`src/rtl/pakout_ser_pkg.sv`:
```
// Shared definitions for the packet serializer: output FSM states and the
// derived message/packet sizes.
package pakout_ser_pkg;

  typedef enum logic [1:0] {
    IDLE   = 2'd0,
    LOAD   = 2'd1,
    REQ_HI = 2'd2,
    REQ_LO = 2'd3
  } state_t;

  localparam int PSZ_DEF    = 4;
  localparam int ASZ_DEF    = 6;
  localparam int DSZ_DEF    = 4;
  localparam int RSZ_DEF    = 4;
  localparam int FDEPTH_DEF = 2;

  // MSZ: {src,dst,dat,red}
  function automatic int msg_size(input int asz, input int dsz, input int rsz);
    return 2 * asz + dsz + rsz;
  endfunction

  // TOT_PKS: ceil(MSZ/PSZ)
  function automatic int num_packets(input int msz, input int psz);
    return (msz + psz - 1) / psz;
  endfunction

endpackage

```
`src/rtl/pakout_ser_msg_fifo.sv`:
```
// Message buffer between the input handshake and the packet FSM.
// Pointers carry one extra wrap bit so full and empty are distinguishable.
module msg_fifo
  import pakout_ser_pkg::*;
#(
  parameter int FDEPTH = FDEPTH_DEF,
  parameter int WIDTH  = 20
) (
  input  logic             clk,
  input  logic             reset,
  input  logic             push,
  input  logic [WIDTH-1:0] din,
  input  logic             pop,
  output logic [WIDTH-1:0] dout,
  output logic             full,
  output logic             empty
);

  localparam int AW = $clog2(FDEPTH);

  logic [WIDTH-1:0] mem [FDEPTH];
  logic [AW:0]      wptr;
  logic [AW:0]      rptr;
  logic             do_push;
  logic             do_pop;

  assign do_push = push && !full;
  assign do_pop  = pop && !empty;

  always_ff @(posedge clk) begin
    if (reset) begin
      wptr <= '0;
      rptr <= '0;
    end else begin
      if (do_push) wptr <= wptr + 1'b1;
      if (do_pop)  rptr <= rptr + 1'b1;
    end
  end

  always_ff @(posedge clk) begin
    if (do_push) mem[wptr[AW-1:0]] <= din;
  end

  assign dout  = mem[rptr[AW-1:0]];
  assign empty = (wptr == rptr);
  assign full  = (wptr[AW] != rptr[AW]) && (wptr[AW-1:0] == rptr[AW-1:0]);

endmodule

```
`src/rtl/pakout_ser.sv`:
```
// Message-to-packet serializer: four-phase message input, buffered in a FIFO,
// emitted MSB-first as PSZ-bit packets over a four-phase output handshake.
module pakout_ser
  import pakout_ser_pkg::*;
#(
  parameter int PSZ    = PSZ_DEF,
  parameter int ASZ    = ASZ_DEF,
  parameter int DSZ    = DSZ_DEF,
  parameter int RSZ    = RSZ_DEF,
  parameter int FDEPTH = FDEPTH_DEF
) (
  input  logic           clk,
  input  logic           reset,
  input  logic [ASZ-1:0] i0_src,
  input  logic [ASZ-1:0] i0_dst,
  input  logic [DSZ-1:0] i0_dat,
  input  logic [RSZ-1:0] i0_red,
  input  logic           i0_req,
  output logic           i0_ack,
  output logic [PSZ-1:0] o0_pak,
  output logic           o0_req,
  input  logic           o0_ack
);

  localparam int MSZ     = msg_size(ASZ, DSZ, RSZ);
  localparam int TOT_PKS = num_packets(MSZ, PSZ);
  localparam int PADW    = TOT_PKS * PSZ;
  localparam int CNT_W   = (TOT_PKS > 1) ? $clog2(TOT_PKS) : 1;

  logic             ack_s1;
  logic             ack_s;
  logic [MSZ-1:0]   fifo_din;
  logic [MSZ-1:0]   fifo_dout;
  logic             fifo_full;
  logic             fifo_empty;
  logic             push;
  logic             pop;
  logic [PADW-1:0]  padded;
  logic [PADW-1:0]  shreg;
  logic [CNT_W-1:0] cnt;
  logic             last;
  state_t           state;
  state_t           state_nx;

  assign fifo_din = {i0_src, i0_dst, i0_dat, i0_red};
  assign push     = i0_req && !i0_ack && !fifo_full;
  assign padded   = PADW'(fifo_dout) << (PADW - MSZ);
  assign last     = (cnt == CNT_W'(TOT_PKS - 1));

  always_ff @(posedge clk) begin
    if (reset) begin
      ack_s1 <= 1'b0;
      ack_s  <= 1'b0;
      i0_ack <= 1'b0;
    end else begin
      ack_s1 <= o0_ack;
      ack_s  <= ack_s1;
      if (push)         i0_ack <= 1'b1;
      else if (!i0_req) i0_ack <= 1'b0;
    end
  end

  msg_fifo #(
    .FDEPTH (FDEPTH),
    .WIDTH  (MSZ)
  ) u_fifo (
    .clk   (clk),
    .reset (reset),
    .push  (push),
    .din   (fifo_din),
    .pop   (pop),
    .dout  (fifo_dout),
    .full  (fifo_full),
    .empty (fifo_empty)
  );

  always_ff @(posedge clk) begin
    if (reset) state <= IDLE;
    else       state <= state_nx;
  end

  // The head entry stays in the FIFO until its last packet is acknowledged.
  always_comb begin
    state_nx = state;
    pop      = 1'b0;
    case (state)
      IDLE:    if (!fifo_empty) state_nx = LOAD;
      LOAD:    state_nx = REQ_HI;
      REQ_HI:  if (ack_s) state_nx = REQ_LO;
      REQ_LO: begin
        if (!ack_s) begin
          if (last) begin
            pop      = 1'b1;
            state_nx = IDLE;
          end else begin
            state_nx = LOAD;
          end
        end
      end
      default: state_nx = IDLE;
    endcase
  end

  // o0_pak is loaded on entry to LOAD, so it holds through REQ_HI and REQ_LO.
  always_ff @(posedge clk) begin
    if (reset) begin
      cnt    <= '0;
      shreg  <= '0;
      o0_pak <= '0;
      o0_req <= 1'b0;
    end else begin
      o0_req <= (state_nx == REQ_HI);
      if (state == IDLE && state_nx == LOAD) begin
        cnt    <= '0;
        o0_pak <= padded[PADW-1 -: PSZ];
        shreg  <= padded << PSZ;
      end else if (state == REQ_LO && state_nx == LOAD) begin
        cnt    <= cnt + CNT_W'(1);
        o0_pak <= shreg[PADW-1 -: PSZ];
        shreg  <= shreg << PSZ;
      end
    end
  end

endmodule

```
`config.mk`:
```
export PLATFORM = ihp-sg13g2
export DESIGN_NAME = pakout_ser
export DESIGN_NICKNAME = d
export VERILOG_FILES = /design/src/rtl/pakout_ser_pkg.sv /design/src/rtl/pakout_ser_msg_fifo.sv /design/src/rtl/pakout_ser.sv
export SDC_FILE = /design/constraint.sdc
export NUM_CORES = 1
export LEC_CHECK = 0
export ABC_AREA = 1
export BUFFER_PORTS_ARGS = -buffer_cell sg13g2_buf_2
export CAP_MARGIN = 20
export CELL_PAD_IN_SITES_DETAIL_PLACEMENT = 2
export CELL_PAD_IN_SITES_GLOBAL_PLACEMENT = 2
export CORE_ASPECT_RATIO = 0.5
export CORE_MARGIN = 25
export CORE_UTILIZATION = 35
export DETAILED_ROUTE_END_ITERATION = 10
export GPL_ROUTABILITY_DRIVEN = 0
export PLACE_DENSITY = 0.76
export SKIP_CTS_REPAIR_TIMING = 1
export SLEW_MARGIN = 20
export SYNTH_ARGS = -nofsm -noshare
export SYNTH_HDL_FRONTEND = slang
export SYNTH_SLANG_ARGS = --single-unit
```
`constraint.sdc`:
```
create_clock -name clk -period 1.1 [get_ports clk]
set_clock_uncertainty 0.2 [all_clocks]
set_input_delay 0.22 -clock clk [delete_from_list [all_inputs] [get_ports clk]]
set_output_delay 0.22 -clock clk [all_outputs]
set_load 0.05 [all_outputs]
```
==> results.py <==
metrics = {
    "timing": {
        "worst_pin_slew_ps": 225,
        "relSlewSlack": 0.910,
        "setup_viol": 71,
        "fin_crit_ps": 1450,
        "finalMaxSlewViolations": 0,
        "max_freq_ghz": 0.689,
        "drv_fanout": 1,
        "worst_slack_ps": -351,
        "hold_violations": 0,
        "rsz0062_at_grt": "true",
        "period_share": 1.32,
    },
    "worst_setup_path": {
        "worstSetupPathType": "reg -> reg",
        "cp-start-kind": "register",
        "max_stage_delay_ps": 190,
        "rr_endpoint": "shreg[11]",
        "crit_fanout": 8,
        "cp.required_ps": 1080,
        "worst_path_max_delay_cell": "dfrbpq_2",
        "r2r_setup_slack_ps": -350,
        "critical_path_arrival_ps": 1430,
        "crit_top_cell": "nand2_2",
        "crit_family": "simple AND/OR/NAND/NOR gates",
        "ff2ff_path_depth": 10,
        "crit_buf_inv": 3,
        "r2r_start": "u_fifo.rptr[1]",
        "worstPathCellList": "xnor2_1, nand2_2, nand2_2, nand2_2, nand2_2, buf_8, buf_16, buf_16, nor2_1, nor2_2",
        "cp-end-kind": "register",
    },
    "cts": {
        "cts_buffer_depth": 2,
        "clk_pin_slew_worst_paths_ps": 30,
        "cts_tree": "built",
        "cts_num_sinks": 74,
        "clock_latency_ps": 300,
        "cts_buffers": 17,
        "cts_root_buffer": "buf_8",
        "htreeDepth": 4,
    },
    "grt": {
        "grt-ovfl-total": 0,
        "grt_pass1_vias": 3370,
        "grt_max_degree": 17,
        "grt_usage": 0.0509,
        "grt_pass1_wl_um": 20800,
        "antenna_found_initial": 0,
    },
    "route": {
        "post_drt_wl_per_cell_um": 27.7,
        "vias_per_cell": 5.25,
        "remaining_drc_errors": 0,
        "vias": 3305,
        "drt-initial-drc-count": 162,
        "drtPass1Iterations": 4,
        "drtAntennaViolNets": 0,
        "wirelength_um": 17400,
    },
    "logic_synthesis": {
        "netlist_area_um2": 6420,
        "ys_warn_count": 1,
        "seq_area_frac_synth": 0.565,
        "avgSynthCellArea_um2": 15.2,
        "synthDistinctLibCells": 21,
        "ys_seq_elements": 74,
        "netlist_instances": 422,
    },
    "min_path": {
        "min-delay-start": "reset",
        "min_path_type": "in -> reg",
        "worst_hold_path.num_cells": 4,
        "hold_path_end": "shreg[16]",
    },
    "floorplan": {
        "ios": 30,
        "die_w_um": 242,
        "tap_cells": 0,
        "die_h_um": 146,
        "core_um2": 17300,
        "die_area_um2": 35200,
        "num_rows": 24,
        "start_util": 0.370,
    },
    "cells_and_area": {
        "n_antenna_cell": 0,
        "layout_commonest_cell": "tiehi",
        "num-nets-final": 649,
        "synthToLayoutAreaGrowth_pct": 55.0,
        "layout_common_cells": "tiehi, dfrbpq_1, inv_1",
        "fin_cells": 629,
        "drive_gt1_frac": 0.305,
    },
    "power_and_ir_drop": {
        "p_leak_nw": 541,
        "power.density_nw_per_um2": 941,
        "vdd_drop_max_v": 0.0154,
    },
    "placed_design": {
        "place_inst": 571,
        "dp_hpwl_um": 9470,
        "io_buffer_count": 29,
        "dp_slack_ps": -276,
    },
    "status": {
        "violations": "max-fanout violations, negative setup slack",
        "run_status": "finished with violations",
    },
    "flow_run": {
        "drv_cap": 0,
    },
}
[registers in the layout (all words and copies together), names as in the netlist, named ones only]
register	count
u_fifo.mem	40
ack_s1	1
cnt	3
state	2
ack_s	1
u_fifo.rptr	2
u_fifo.wptr	2
o0_pak	4
shreg	16
i0_ack	1
o0_req	1
[layout make-up]
cell class              instances  area, um2
fillers                      1024       7380
flip-flops and latches         74       3640
multi-input cells             279       2650
repair buffers                133       2090
clock buffers                  17        749
tie cells                      74        537
inverters                      46        254
clock inverters                 6       32.7
[metrics by stage]
stage / area, um2 / setup TNS (ps) / hold slack (ps) / util / total power, W
2_1_floorplan: 7050 / -2200 / 46.4 / - / 0.00519
3_3_place_gp: 7830 / -5510 / 48.9 / 0.452 / 0.00551
3_5_place_dp: 7840 / -9230 / 50.1 / 0.452 / 0.00556
4_1_cts: 8620 / -12940 / -145 / 0.497 / 0.00875
5_1_grt: 9950 / -20000 / 18.2 / 0.574 / 0.00972
6_report: 9950 / -15420 / 19.5 / 0.574 / 0.00937
[logic make-up (layout without fill, tap and decap cells)]
family,Yosys count,after routing,synth area share
AO/OA/AOI/OAI,84,84,0.119
XOR/XNOR,4,4,0.00904
buffers and inverters,68,202,0.0752
flip-flops,74,74,0.565
other,1,74,0.00113
AND/OR/NAND/NOR,191,191,0.231
[worst max-delay path by stage]
stage | from | to | slack [ps] | cells past startpoint
after floorplan | u_fifo.rptr[1] | o0_pak[0] | -70 | 10
after global placement | u_fifo.rptr[1] | u_fifo.mem[1][16] | -130 | 9
after detailed placement | u_fifo.rptr[1] | shreg[7] | -280 | 10
after CTS | u_fifo.rptr[1] | shreg[7] | -320 | 10
after global routing | u_fifo.rptr[1] | shreg[11] | -410 | 10
final | u_fifo.rptr[1] | shreg[11] | -350 | 10
[Yosys cell counts]
cell type / count / area [um2]
a21oi_1: 47 / 426
and2_1: 2 / 18.1
and3_1: 1 / 12.7
buf_1: 9 / 65.3
buf_2: 9 / 81.6
buf_4: 1 / 14.5
buf_8: 3 / 70.8
dfrbpq_1: 74 / 3630
inv_1: 46 / 250
nand2_1: 81 / 588
nand2_2: 4 / 43.5
nand2b_1: 5 / 45.4
nand3_1: 5 / 45.4
nor2_1: 62 / 450
nor2_2: 1 / 10.9
nor2b_1: 24 / 218
nor3_1: 6 / 54.4
o21ai_1: 37 / 336
tiehi: 1 / 7.26
xnor2_1: 3 / 43.5
xor2_1: 1 / 14.5
[tightest hold or removal path: cells and delay by family]
kind | cells | cell delay (ps)
buffers and inverters | 2 | 170
and+or+nand+nor | 2 | 80
[where the power goes]
part,switching [W],total (W),internal [W]
sequential,0.000202,0.00449,0.00429
combinational,0.000860,0.00171,0.000852
clock,0.000971,0.00316,0.00219
[routing by layer]
metal   share of wire  global-route usage  wire length [um]
Metal5              0                   0                 0
Metal4         0.0049            0.000615                86
Metal3           0.39              0.0830              6780
Metal2           0.61               0.124             10500
No activity file was read; power rests on OpenSTA's default activity.
